**config.mk**
```make
export PLATFORM = ihp-sg13g2
export DESIGN_NAME = nes_poll_sequencer
export DESIGN_NICKNAME = d
export VERILOG_FILES = /design/src/rtl/nes_pkg.sv /design/src/rtl/nes_event_arbiter.sv /design/src/rtl/nes_poll_sequencer.sv
export SDC_FILE = /design/constraint.sdc
export NUM_CORES = 1
export LEC_CHECK = 0
export BUFFER_PORTS_ARGS = -buffer_cell sg13g2_buf_2
export CORE_MARGIN = 20
export CORE_UTILIZATION = 55
export CTS_CLUSTER_DIAMETER = 30
export DETAILED_ROUTE_END_ITERATION = 8
export GPL_ROUTABILITY_DRIVEN = 0
export PLACE_DENSITY_LB_ADDON = 0.15
export SLEW_MARGIN = 10
export SYNTH_ARGS = -nofsm -noshare
export SYNTH_HDL_FRONTEND = slang
export SYNTH_SLANG_ARGS = --single-unit
```
**constraint.sdc**
```tcl
create_clock -name clk -period 2.08 [get_ports clk]
set_input_delay 0.104 -clock clk [delete_from_list [all_inputs] [get_ports clk]]
set_output_delay 0.104 -clock clk [all_outputs]
set_load 0.02 [all_outputs]
```
**src/rtl/nes_pkg.sv**
```systemverilog
// Shared types for the NES pad poller: button indices, poll FSM states and
// the press/release event payload.
package nes_pkg;

  localparam int BTN_A      = 0;
  localparam int BTN_B      = 1;
  localparam int BTN_SELECT = 2;
  localparam int BTN_START  = 3;
  localparam int BTN_UP     = 4;
  localparam int BTN_DOWN   = 5;
  localparam int BTN_LEFT   = 6;
  localparam int BTN_RIGHT  = 7;

  typedef enum logic [2:0] {
    IDLE,
    LATCH,
    LOW,
    HIGH,
    COMMIT
  } poll_state_t;

  typedef struct packed {
    logic       pad;
    logic [2:0] code;
    logic       press;
  } nes_evt_t;

  // Index of the lowest set bit; 0 when the vector is empty.
  function automatic logic [2:0] lowest_set(input logic [7:0] v);
    lowest_set = 3'd0;
    for (int i = BTN_RIGHT; i >= BTN_A; i--) begin
      if (v[i]) lowest_set = 3'(i);
    end
  endfunction

endpackage

```
**src/rtl/nes_event_arbiter.sv**
```systemverilog
// Turns differences between the live button vectors and the last state handed
// to the consumer into a single prioritised press/release event stream.
module nes_event_arbiter
  import nes_pkg::*;
(
  input  logic       clk,
  input  logic       reset,
  input  logic [7:0] buttons0,
  input  logic [7:0] buttons1,
  output logic       evt_valid,
  input  logic       evt_ready,
  output logic       evt_pad,
  output logic [2:0] evt_code,
  output logic       evt_press
);

  logic [7:0] reported0;
  logic [7:0] reported1;
  logic [7:0] pending0;
  logic [7:0] pending1;
  nes_evt_t   win;
  nes_evt_t   evt_q;

  assign pending0 = buttons0 ^ reported0;
  assign pending1 = buttons1 ^ reported1;

  // Pad 0 outranks pad 1; within a pad the lowest button index wins.
  always_comb begin
    win       = '0;
    win.pad   = (pending0 == 8'd0);
    win.code  = win.pad ? lowest_set(pending1) : lowest_set(pending0);
    win.press = win.pad ? buttons1[win.code] : buttons0[win.code];
  end

  // Handshake: an event transfers on a cycle with evt_valid & evt_ready; the
  // payload is frozen while evt_valid is high, and evt_valid drops for at
  // least one cycle after each transfer before the next event is loaded.
  always_ff @(posedge clk or posedge reset) begin
    if (reset) begin
      reported0 <= 8'd0;
      reported1 <= 8'd0;
      evt_q     <= '0;
      evt_valid <= 1'b0;
    end else if (evt_valid) begin
      if (evt_ready) begin
        evt_valid <= 1'b0;
        if (evt_q.pad) reported1[evt_q.code] <= evt_q.press;
        else           reported0[evt_q.code] <= evt_q.press;
      end
    end else if ((pending0 | pending1) != 8'd0) begin
      evt_valid <= 1'b1;
      evt_q     <= win;
    end
  end

  assign evt_pad   = evt_q.pad;
  assign evt_code  = evt_q.code;
  assign evt_press = evt_q.press;

endmodule

```
**src/rtl/nes_poll_sequencer.sv**
```systemverilog
// Periodically latches and clocks two NES pads sharing latch/clock lines,
// deserialises their buttons and feeds changes to the event arbiter.
module nes_poll_sequencer
  import nes_pkg::*;
#(
  parameter int CCLK_DIV    = 256,
  parameter int POLL_PERIOD = 262144
) (
  input  logic       clk,
  input  logic       reset,
  input  logic       poll_en,
  input  logic [1:0] pad_data,
  output logic       pad_latch,
  output logic       pad_clk,
  output logic [7:0] buttons0,
  output logic [7:0] buttons1,
  output logic       frame_done,
  output logic       evt_valid,
  input  logic       evt_ready,
  output logic       evt_pad,
  output logic [2:0] evt_code,
  output logic       evt_press
);

  localparam int TW = $clog2(POLL_PERIOD);
  localparam int CW = $clog2(2 * CCLK_DIV);

  logic [TW-1:0] timer;
  logic          poll_tick;
  poll_state_t   state;
  logic [CW-1:0] cnt;
  logic [2:0]    bit_idx;
  logic [7:0]    shift0;
  logic [7:0]    shift1;

  assign poll_tick = poll_en && (timer == TW'(POLL_PERIOD - 1));

  always_ff @(posedge clk or posedge reset) begin
    if (reset)          timer <= '0;
    else if (!poll_en)  timer <= '0;
    else if (poll_tick) timer <= '0;
    else                timer <= timer + 1'b1;
  end

  // Ticks arriving outside IDLE are simply ignored.
  always_ff @(posedge clk or posedge reset) begin
    if (reset) begin
      state      <= IDLE;
      cnt        <= '0;
      bit_idx    <= 3'd0;
      shift0     <= 8'd0;
      shift1     <= 8'd0;
      buttons0   <= 8'd0;
      buttons1   <= 8'd0;
      pad_latch  <= 1'b0;
      pad_clk    <= 1'b0;
      frame_done <= 1'b0;
    end else begin
      frame_done <= 1'b0;
      case (state)
        IDLE: begin
          if (poll_tick) begin
            state     <= LATCH;
            pad_latch <= 1'b1;
            cnt       <= '0;
            bit_idx   <= 3'd0;
          end
        end
        LATCH: begin
          if (cnt == CW'(2 * CCLK_DIV - 1)) begin
            state     <= LOW;
            pad_latch <= 1'b0;
            cnt       <= '0;
          end else begin
            cnt <= cnt + 1'b1;
          end
        end
        LOW: begin
          if (cnt == CW'(CCLK_DIV - 1)) begin
            shift0[bit_idx] <= ~pad_data[0];
            shift1[bit_idx] <= ~pad_data[1];
            cnt             <= '0;
            if (bit_idx == 3'd7) begin
              state <= COMMIT;
            end else begin
              bit_idx <= bit_idx + 3'd1;
              state   <= HIGH;
              pad_clk <= 1'b1;
            end
          end else begin
            cnt <= cnt + 1'b1;
          end
        end
        HIGH: begin
          if (cnt == CW'(CCLK_DIV - 1)) begin
            state   <= LOW;
            pad_clk <= 1'b0;
            cnt     <= '0;
          end else begin
            cnt <= cnt + 1'b1;
          end
        end
        COMMIT: begin
          buttons0   <= shift0;
          buttons1   <= shift1;
          frame_done <= 1'b1;
          state      <= IDLE;
        end
        default: state <= IDLE;
      endcase
    end
  end

  nes_event_arbiter u_arb (
    .clk       (clk),
    .reset     (reset),
    .buttons0  (buttons0),
    .buttons1  (buttons1),
    .evt_valid (evt_valid),
    .evt_ready (evt_ready),
    .evt_pad   (evt_pad),
    .evt_code  (evt_code),
    .evt_press (evt_press)
  );

endmodule

```
======== Word-level counts from Yosys, hierarchy flattened ========
Cells that the tools add are included.
word-level totals
  flip-flop bits (word level) ............. 90
  input port bits ......................... 6
  word-level logic and storage cells ...... 122
  output and inout port bits .............. 25
cells by class
  reduce and logical (&&, ||, !) cells .... 20
  bitwise logic cells ..................... 7
  order comparisons ....................... 5
  add/subtract/negate cells ............... 3
  muxes and demuxes ....................... 57
  eq/ne operators ......................... 13
operators by type and width
  cell                                                                    count
  3-bit two-way mux                                                       25
  18-bit two-way mux                                                      2
  8-bit bitwise mux                                                       4
  9-bit two-way mux                                                       3
  9-bit one-hot mux with 3 select lines                                   1
  18-bit by 1-bit adder with 18-bit output (second input constant)        1
  18-bit equality test (second input constant)                            1
  8-bit XOR                                                               2
  1-bit two-way mux                                                       14
  3-bit by 4-bit < comparator with 1-bit output (second input constant)   3
  3-bit one-hot mux with 4 select lines                                   1
  4-bit AND reduction                                                     3
  2-bit != test (second input constant)                                   5
  9-bit by 1-bit adder with 9-bit output (second input constant)          1
  9-bit by 8-bit equality test with 1-bit output (second input constant)  1
  9-bit equality test (second input constant)                             1
  3-bit AND reduction                                                     3
  8-bit zero test                                                         1
  8-bit bitwise OR                                                        1
  8-bit nonzero test                                                      1
  1-bit binary-select mux with 3-bit select                               2
  1-bit demux with 3-bit select                                           2
  3-bit by 2-bit equality test with 1-bit output (second input constant)  2
  3-bit equality test (second input constant)                             2
  other kinds (12)                                                        23

======== Logic depth before layout (Yosys ltp) ========
Gate-level depths: netlist (run 1).
  depth after elaboration ................. 13
  mapped depth ............................ 11
  gate-level depth less buffers ........... 8

======== Hierarchy ========
A second synthesis (run 1) with hierarchy kept.
second synthesis, totals
  cell total of the unflattened synthesis .. 466
  area, all modules ....................... 8725.3 µm²
modules (own cells, without submodules)
  module              instances  area an instance (µm²)  seq. area each (µm²)  cells an instance
  nes_poll_sequencer  1          6040.0                  3331.2                310
  nes_event_arbiter   1          2685.3                  1077.8                156

======== Worst setup path before layout (run 1) ========
OpenSTA, ideal clock, no wires.
  path type ............................... register -> register
  start ................................... register timer[1]
  end ..................................... register cnt[8]
  data required time ...................... 1.958 ns
  cell stages (with the launch flop) ...... 11
  setup time .............................. 0.122 ns
  buffers on the path ..................... 2
  data arrival time ....................... 1.350 ns
  path slack .............................. 0.608 ns
  period minus slack after synthesis ...... 1.472 ns
  cells stage by stage .................... dfrbpq_1 and4_1 and3_1 buf_2 and4_1 and4_1 nand2b_1 a21o_1 buf_2 a21oi_1 o21ai_1
on the way
  cells in the longest elaborated chain, start to end .. 4
RTL lines
  what                                  line                       text
  start: declaration                    nes_poll_sequencer.sv:28   logic [TW-1:0] timer;
  start signal: assignment              nes_poll_sequencer.sv:42   else timer <= timer + 1'b1;
  18-bit equality test                  nes_poll_sequencer.sv:36   assign poll_tick = poll_en && (timer == TW'(POLL_PERIOD - 1));
  1-bit logical AND                     nes_poll_sequencer.sv:36
  2-bit != test (no source line)        n/a
  2-bit AND reduction (no source line)  n/a
  end signal: assignment                nes_poll_sequencer.sv:75   cnt <= cnt + 1'b1;
  end signal: assignment                nes_poll_sequencer.sv:91   cnt <= cnt + 1'b1;
  end signal: assignment                nes_poll_sequencer.sv:100  cnt <= cnt + 1'b1;
  end: declaration                      nes_poll_sequencer.sv:31   logic [CW-1:0] cnt;
Every way passes these cells.
A chain may end at the register's enable or synchronous reset.

======== Worst setup path after layout (run 1) ========
  start ................................... register buttons1[5]
  end ..................................... register u_arb.evt_q (netlist bit u_arb.evt_press)
on the way
  cells in the longest elaborated chain, start to end .. 11
  elaborated cells on any way between the ends .. 16
  those cells by class .................... mux (12); bitwise (2); reduce/logical (2)
RTL lines
  what                                       line                       text
  start: declaration                         nes_poll_sequencer.sv:16   output logic [7:0] buttons1,
  start signal: assignment                   nes_poll_sequencer.sv:105  buttons1 <= shift1;
  8-bit XOR                                  nes_event_arbiter.sv:25    assign pending1 = buttons1 ^ reported1;
  3-bit two-way mux (6 in a row)             nes_pkg.sv:32              if (v[i]) lowest_set = 3'(i);
  3-bit two-way mux                          nes_event_arbiter.sv:31    win.code = win.pad ? lowest_set(pending1) : lowest_set(pending0);
  1-bit binary-select mux with 3-bit select  nes_event_arbiter.sv:32    win.press = win.pad ? buttons1[win.code] : buttons0[win.code];
  1-bit two-way mux (implied by the code)    nes_event_arbiter.sv:32
  1-bit two-way mux                          nes_event_arbiter.sv:32
  end signal: assignment                     nes_event_arbiter.sv:52    evt_q <= win;
  end: declaration                           nes_event_arbiter.sv:22    nes_evt_t evt_q;
Several ways; a longest one is shown, not always the timed one. The select of a mux whose other input is x is not followed.

==> impl_metrics.csv, run 1 <==
group,metric,value,unit
clocking,postCtsResizedCells,0,
yosys,yosys.cell_types.count,33,
yosys,yosysWarningCount,1,
floorplan,initial_utilization,0.576,
clocking,root_buffer,"sg13g2_buf_4",
route,dr_total_vias,3212,
clocking,clk_pin_slew_worst_paths,0.04,ns
placement,buffer_ports.inserted,30,
critical_path,worstSetupStartpointType,"flop",
final_layout,synthToLayoutAreaGrowth,9.11,%
sta,final-setup-viol-count,0,
yosys,seq_area_frac_synth,0.538,
grt,track_usage,0.0709,
final_layout,fin_nets,508,
route,detail_route.wl_per_cell,25.9,µm
yosys,synth_top_cell_area_share,0.538,
power,power.leakage,387,nW
clocking,htree_num_levels,4,
sta,slew_violations,0,
route,vias_per_cell,6.35,
outcome,violated_checks,"max-fanout violations",
grt,grt_overflow_total,0,
sta,clock-skew-final,0.00759,ns
yosys,syn-mean-instance-area,18.4,µm²
floorplan,coreArea,14200,µm²
critical_path,setup.worst_path.end_class,"flop",
clocking,worst_skew_pair.late_latency,0.33,ns
grt,number_of_antenna_violations_at_the_first_check_in_global_routing,0,
power,fin_total_pwr,3.35,mW
grt,first_global_vias,3355,
sta,timing.final.hold_violations,0,
critical_path,timing.critical_path.fanout_max,6,
grt,first_pass_grt_wire_length,21500,µm
critical_path,critical_path.cell_chain,"xor2_1 -> nor4_1 -> nor3_1 -> o21ai_1 -> mux2_1 -> mux4_1 -> nand2_1 -> nand3_1",
sta,layout_worst_path_cycle_share,0.855,
placement,post-place-cells,479,
route,number_of_detailed_routing_iterations_run_before_antenna_repair,4,
critical_path,critical-path-max-stage-delay,0.39,ns
floorplan,ioPinCount,31,
clocking,cts.path.max_buffers,2,
route,initialDrtViolationCount,170,
clocking,tritoncts,"done",
sta,grt_setup_unrepaired,"false",
critical_path,worstSetupPathType,"flop to flop",
critical_path,cp_data_required_time,2.29,ns
outcome,outcome,"finished with violations",
route,drc_violation_count_after_routing,0,
final_layout,ratio_of_cells_with_drive_above_1_in_the_final_layout,0.101,
power,power.density_cell_area,375,nW/µm²
sta,worst-slew-pin-transition,0.451,ns
floorplan,well_tap_count,0,
power,peakVddDrop,3.38,mV
floorplan,die_h,162,µm
yosys,top_cells_by_area_in_the_synthesized_netlist,"sg13g2_dfrbpq_1 (54%), sg13g2_mux2_1 (8.2%), sg13g2_nand2_1 (4.6%)",
final_layout,layout.core_utilization,0.628,
sta,achievable-frequency,0.562,GHz
yosys,mappedNetlistNets,450,
grt,grt_start_max_net_pins,17,
sta,worst_slew_margin_rel,0.820,
yosys,netlist_area,8190,µm²
floorplan,die_area,26300,µm²
route,wirelength,13100,µm
hold_path,hold_path.class,"input port to async pin",
final_layout,diodes,0,
floorplan,floorplan.rows,31,
yosys,synth-seq-cells,90,
critical_path,critical_path_s_slowest_cell,"sg13g2_o21ai_1",
sta,layout_min_cycle_time,1.78,ns
floorplan,die_x,162,µm
yosys,syn_inst,444,
clocking,tritoncts_num_sinks,90,
sta,fanout_violations,1,
final_layout,final_cells,506,
job,drv_cap,0,
critical_path,worstPathArrival,1.99,ns
placement,dp_hpwl,9950,µm
route,postRouteAntennaNets,0,
yosys,yosysTopAreaCell,"sg13g2_dfrbpq_1",
sta,fin_setup_tns,0,ns
sta,finalHoldWorstSlack,0.0884,ns
clocking,numCtsBuffers,17,
[layer usage]
layer / global-route usage / routed length (µm) / vias to the layer above
Metal4: 0 / 166 / 0
Metal5: 0 / 0 / -
Metal3: 0.107 / 5490 / 37
Metal1: - / - / 1702
Metal2: 0.186 / 7470 / 1473
[registers in the layout, summed over array words and instances (netlist names)]
register,count
bit_idx,3
buttons0,8
buttons1,8
cnt,9
frame_done,1
pad_clk,1
pad_latch,1
shift0,8
shift1,8
state,3
timer,18
u_arb.evt_code,3
u_arb.evt_pad,1
u_arb.evt_press,1
u_arb.evt_valid,1
u_arb.reported0,8
u_arb.reported1,8
[cell usage in the layout, fill, tap and decap left out, types with 3 or more instances in the layout]
master,count
sg13g2_nor4_1,6
sg13g2_nor2b_1,8
sg13g2_nor3_1,9
sg13g2_buf_1,28
sg13g2_nand3_1,10
sg13g2_a21oi_1,20
sg13g2_and2_1,23
sg13g2_and4_1,7
sg13g2_xor2_1,17
sg13g2_mux4_1,3
sg13g2_nand4_1,7
sg13g2_a21o_1,5
sg13g2_nor2_1,30
sg13g2_nand2b_1,10
sg13g2_mux2_1,37
sg13g2_xnor2_1,21
sg13g2_o21ai_1,36
sg13g2_dlygate4sd3_1,4
sg13g2_and3_1,4
sg13g2_buf_2,30
sg13g2_buf_8,16
sg13g2_nand2_1,52
sg13g2_dfrbpq_1,90
sg13g2_inv_1,21
[critical path: cells and delay by family (launching register included)]
kind            cells  cell delay, ns
flops               1            0.23
compound gates      1            0.39
simple gates        4            0.47
xor+xnor            1            0.13
mux                 2            0.44
[power by group]
group	switching [mW]	total, mW	internal, mW
clock	0.426	1.01	0.588
sequential	0.00406	2.28	2.28
combinational	0.0359	0.0539	0.0180
[synth_stat cells (all sizes together)]
cell / number
a21oi: 20
xnor2: 21
a21o: 5
nand2b: 10
xor2: 17
nand3: 10
nor3: 9
o21ai: 36
dfrbpq: 90
mux4: 3
nor2: 30
nand3b: 1
inv: 16
buf: 23
or4: 1
a221oi: 1
nor4: 6
nand2: 52
mux2: 38
and2: 23
or2: 1
and4: 7
and3: 4
nor2b: 10
nand4: 7
or3: 1
a22oi: 2
[final timing paths]
check | slack [ns] | cells after the start | to | startpoint
min in group clk | 0.29 | 2 | shift0[4]$_DFFE_PP0P_ | shift0[4]$_DFFE_PP0P_
min | 0.09 | 2 | timer[16]$_DFF_PP0_ | reset
min reg2reg | 0.29 | 2 | shift0[4]$_DFFE_PP0P_ | shift0[4]$_DFFE_PP0P_
max reg2reg | 0.30 | 8 | u_arb.evt_press$_DFFE_PP0P_ | buttons1[5]$_DFFE_PP0P_
max | 0.30 | 8 | u_arb.evt_press$_DFFE_PP0P_ | buttons1[5]$_DFFE_PP0P_
max in group asynchronous | 1.44 | 4 | u_arb.reported0[5]$_DFFE_PP0P_ | reset
[metrics by stage]
step                      worst slack (ns)  cell area (µm²)
after floorplan                      0.213             8190
after global placement               0.405             8450
after detailed placement             0.356             8450
after CTS                            0.320             8940
after global routing                 0.180             8940
final                                0.302             8940
[cell type report]
class / instances / area (µm²)
sequential: 90 / 4410
clock inverter: 6 / 32.7
fill: 696 / 5290
inverter: 16 / 88.9
clock buffer: 17 / 392
timing repair buffer: 62 / 541
multi-input combinational: 315 / 3470
[repair_timing]
item | CTS | global route
endpoints found under the hold margin | 18 | 0
setup buffers | 0 | 0
hold buffers | 4 | 0
[cell families after synthesis]
logic type,share of synthesized area
and+or+nand+nor,0.184
DFF,0.538
buffers and inverters,0.0377
xor gates and xnor gates,0.0673
muxes,0.0984
AOI/OAI and AO/OA,0.0742
Note: power is estimated with default switching activity, not from simulation.
==> run 2, diff against run 1 <==
--- a/config.mk
+++ b/config.mk
@@ -11,8 +11,10 @@
 export CTS_CLUSTER_DIAMETER = 30
 export DETAILED_ROUTE_END_ITERATION = 8
 export GPL_ROUTABILITY_DRIVEN = 0
+export HOLD_SLACK_MARGIN = 0.08
 export PLACE_DENSITY_LB_ADDON = 0.15
 export SLEW_MARGIN = 10
 export SYNTH_ARGS = -nofsm -noshare
 export SYNTH_HDL_FRONTEND = slang
+export SYNTH_HIERARCHICAL = 1
 export SYNTH_SLANG_ARGS = --single-unit
==> constraint.sdc (replaced) <==
create_clock -name clk -period 2.08 [get_ports clk]
set_input_delay 0.208 -clock clk [delete_from_list [all_inputs] [get_ports clk]]
set_output_delay 0.208 -clock clk [all_outputs]
set_load 0.02 [all_outputs]
==> impl_metrics.csv, run 2 <==
group,metric,value,unit
yosys,yosysTopAreaCell,"sg13g2_dfrbpq_1",
clocking,cts.path.max_buffers,2,
critical_path,worstPathArrival,1.95,ns
sta,grt_setup_unrepaired,"false",
critical_path,timing.critical_path.fanout_max,5,
power,peakVddDrop,4.15,mV
final_layout,n_fill_cell,734,
floorplan,floorplan.rows,32,
yosys,seq_area_frac_synth,0.505,
critical_path,cp_data_required_time,2.30,ns
route,drc_violation_count_after_routing,0,
outcome,violated_checks,"max-fanout violations",
power,power.density_cell_area,359,nW/µm²
final_layout,synthToLayoutAreaGrowth,8.59,%
yosys,yosys.cell_types.count,39,
final_layout,ratio_of_cells_with_drive_above_1_in_the_final_layout,0.121,
power,fin_total_pwr,3.40,mW
floorplan,ioPinCount,31,
route,routedLengthmetal2,7970,µm
sta,clock-skew-final,0.00509,ns
clocking,post-cts-setup-buffer-count,0,
clocking,holdBufCountCts,1,
route,detail_route.wl_per_cell,26.3,µm
route,highest_layer,"Metal5",
grt,track_usage,0.0705,
critical_path,crit_family,"compound AO/OA/AOI/OAI gates",
clocking,root_buffer,"sg13g2_buf_4",
yosys,netlist_area,8730,µm²
final_layout,register_area,4410,µm²
yosys,syn-mean-instance-area,18.7,µm²
clocking,tritoncts,"done",
route,metal3_wirelength,5540,µm
final_layout,multiInputGateArea,3960,µm²
floorplan,die_h,166,µm
grt,number_of_antenna_violations_at_the_first_check_in_global_routing,0,
final_layout,reg.largest.list,"timer x18, cnt x9",
clocking,clk_pin_slew_worst_paths,0.04,ns
placement,dp_hpwl,11000,µm
clocking,postCtsResizedCells,0,
critical_path,cp.buffers_inverters,0,
yosys,yosysWarningCount,4,
sta,worst_slew_margin_rel,0.797,
yosys,top_cells_by_area_in_the_synthesized_netlist,"sg13g2_dfrbpq_1 (51%), sg13g2_mux2_1 (13%), sg13g2_xor2_1 (3.8%)",
final_layout,leading_cell_type_in_the_layout_fill_and_taps_excluded,"sg13g2_dfrbpq_1",
grt,grt_overflow_total,0,
grt,first_pass_grt_wire_length,22600,µm
yosys,synth_top_cell_area_share,0.505,
power,power.leakage,418,nW
critical_path,critical_path.cell_chain,"xor2_1 -> nor2_1 -> nand2b_1 -> o21ai_1 -> mux2_1 -> mux4_1 -> a221oi_1 -> o21ai_1",
critical_path,cp_common_cell,"sg13g2_o21ai_1",
yosys,yosys-top-cells-count,"sg13g2_dfrbpq_1 (90), sg13g2_mux2_1 (61), sg13g2_nor2_1 (42)",
sta,slew_violations,0,
yosys,synth-seq-cells,90,
yosys,postSynth.topFlopCell,"sg13g2_dfrbpq_1",
sta,achievable-frequency,0.579,GHz
grt,grt_start_max_net_pins,17,
clocking,tritoncts_num_sinks,90,
floorplan,well_tap_count,0,
yosys,syn_inst,466,
critical_path,critical_path_s_slowest_cell,"sg13g2_o21ai_1",
floorplan,initial_utilization,0.574,
job,drv_cap,0,
yosys,mappedNetlistNets,472,
sta,fin_setup_tns,0,ns
sta,timing.final.hold_violations,0,
sta,fanout_violations,1,
placement,pre_cts_ws,0.367,ns
grt,first_global_vias,3546,
final_layout,largest_register,"timer",
sta,layout_worst_path_cycle_share,0.830,
sta,worst-slew-pin-transition,0.509,ns
final_layout,largest_register_ff_count,18,
route,metal4_length,570,µm
critical_path,critical-path-max-stage-delay,0.30,ns
critical_path,worstSetupPathType,"flop to flop",
route,wirelength,14100,µm
final_layout,fin_nets,537,
route,vias_per_cell,6.66,
final_layout,diodes,0,
sta,layout_min_cycle_time,1.73,ns
clocking,numCtsBuffers,17,
route,number_of_detailed_routing_iterations_run_before_antenna_repair,4,
sta,final_critical_path_setup_slack,0.354,ns
route,postRouteAntennaNets,0,
floorplan,die_area,27500,µm²
clocking,worst_skew_pair.late_latency,0.34,ns
route,dr_total_vias,3563,
final_layout,mostFrequentLayoutCells,"sg13g2_dfrbpq_1 (90), sg13g2_mux2_1 (61), sg13g2_nor2_1 (42), sg13g2_buf_1 (34)",
hold_path,hold_path.class,"input port to flop",
floorplan,coreArea,15200,µm²
yosys,yosysMostFrequentCell,"sg13g2_dfrbpq_1",
placement,buffer_ports.inserted,30,
clocking,htree_num_levels,4,
critical_path,worstSetupStartpointType,"flop",
route,initialDrtViolationCount,167,
sta,final-setup-viol-count,0,
floorplan,die_x,166,µm
outcome,outcome,"finished with violations",
critical_path,setup.worst_path.end_class,"flop",
[run 2: cell count changes in the layout (fill, tap and decap cells not counted), sizes merged, moves of 8 or more]
cell	previous run	this run
xnor2	21	8
nor4	6	16
nand2	52	26
o21ai	36	20
inv	22	32
nor2	30	42
and2	23	7
mux2	38	64
nand3	10	18
[run 2: logic make-up after synthesis]
logic type,count (synthesis),synth area share
compound gates,54,0.0638
xor+xnor,31,0.0516
buf+inv,45,0.0408
simple gates,181,0.200
mux,65,0.138
flops,90,0.505
[run 2: per-stage QoR]
| step | std cells | hold slack (ns) | cell area, µm² | util |
|---|---|---|---|---|
| global route | 535 | 0.107 | 9470 | 0.623 |
| floorplan | 466 | 0.281 | 8730 | - |
| detailed placement | 511 | 0.299 | 9030 | 0.594 |
| global placement | 511 | 0.298 | 9030 | 0.594 |
| CTS | 535 | 0.111 | 9470 | 0.623 |
| finish | 535 | 0.124 | 9470 | 0.623 |
[run 2: report_power, final]
group	total [mW]	internal, mW	switching (mW)
clock	1.02	0.589	0.428
combinational	0.0470	0.0146	0.0324
sequential	2.33	2.33	0.00473
total	3.40	2.93	0.465
[run 2: path summary, 6_finish.rpt]
check / cells after the start / start / slack, ns / to
min in group asynchronous: 2 / reset / 0.21 / u_arb/reported1[3]$_DFFE_PP0P_
max in group asynchronous: 4 / reset / 1.36 / timer[10]$_DFF_PP0_
hold / removal: 3 / pad_data[0] / 0.12 / shift0[6]$_DFFE_PP0P_
setup / recovery: 8 / buttons0[7]$_DFFE_PP0P_ / 0.35 / u_arb/evt_press$_DFFE_PP0P_
setup reg to reg: 8 / buttons0[7]$_DFFE_PP0P_ / 0.35 / u_arb/evt_press$_DFFE_PP0P_
hold reg to reg: 2 / pad_clk$_DFFE_PP0P_ / 0.31 / pad_clk$_DFFE_PP0P_
[run 2: layout make-up]
cell class	instances	share of cell area
Sequential cell	90	0.465
Clock buffer	17	0.0414
Clock inverter	6	0.00345
Multi-Input combinational cell	331	0.418
Timing Repair Buffer	65	0.0565
Inverter	26	0.0153
[run 2: worst min-delay path, cell delays in order]
cell and delay, ns:
sg13g2_buf_2 0.05, sg13g2_inv_2 0.05, sg13g2_mux2_1 0.11
[run 2: metal layers]
layer,track usage,vias to the layer above
Metal5,0,-
Metal3,0.0987,105
Metal4,0.00325,3
Metal2,0.191,1600
Metal1,-,1855
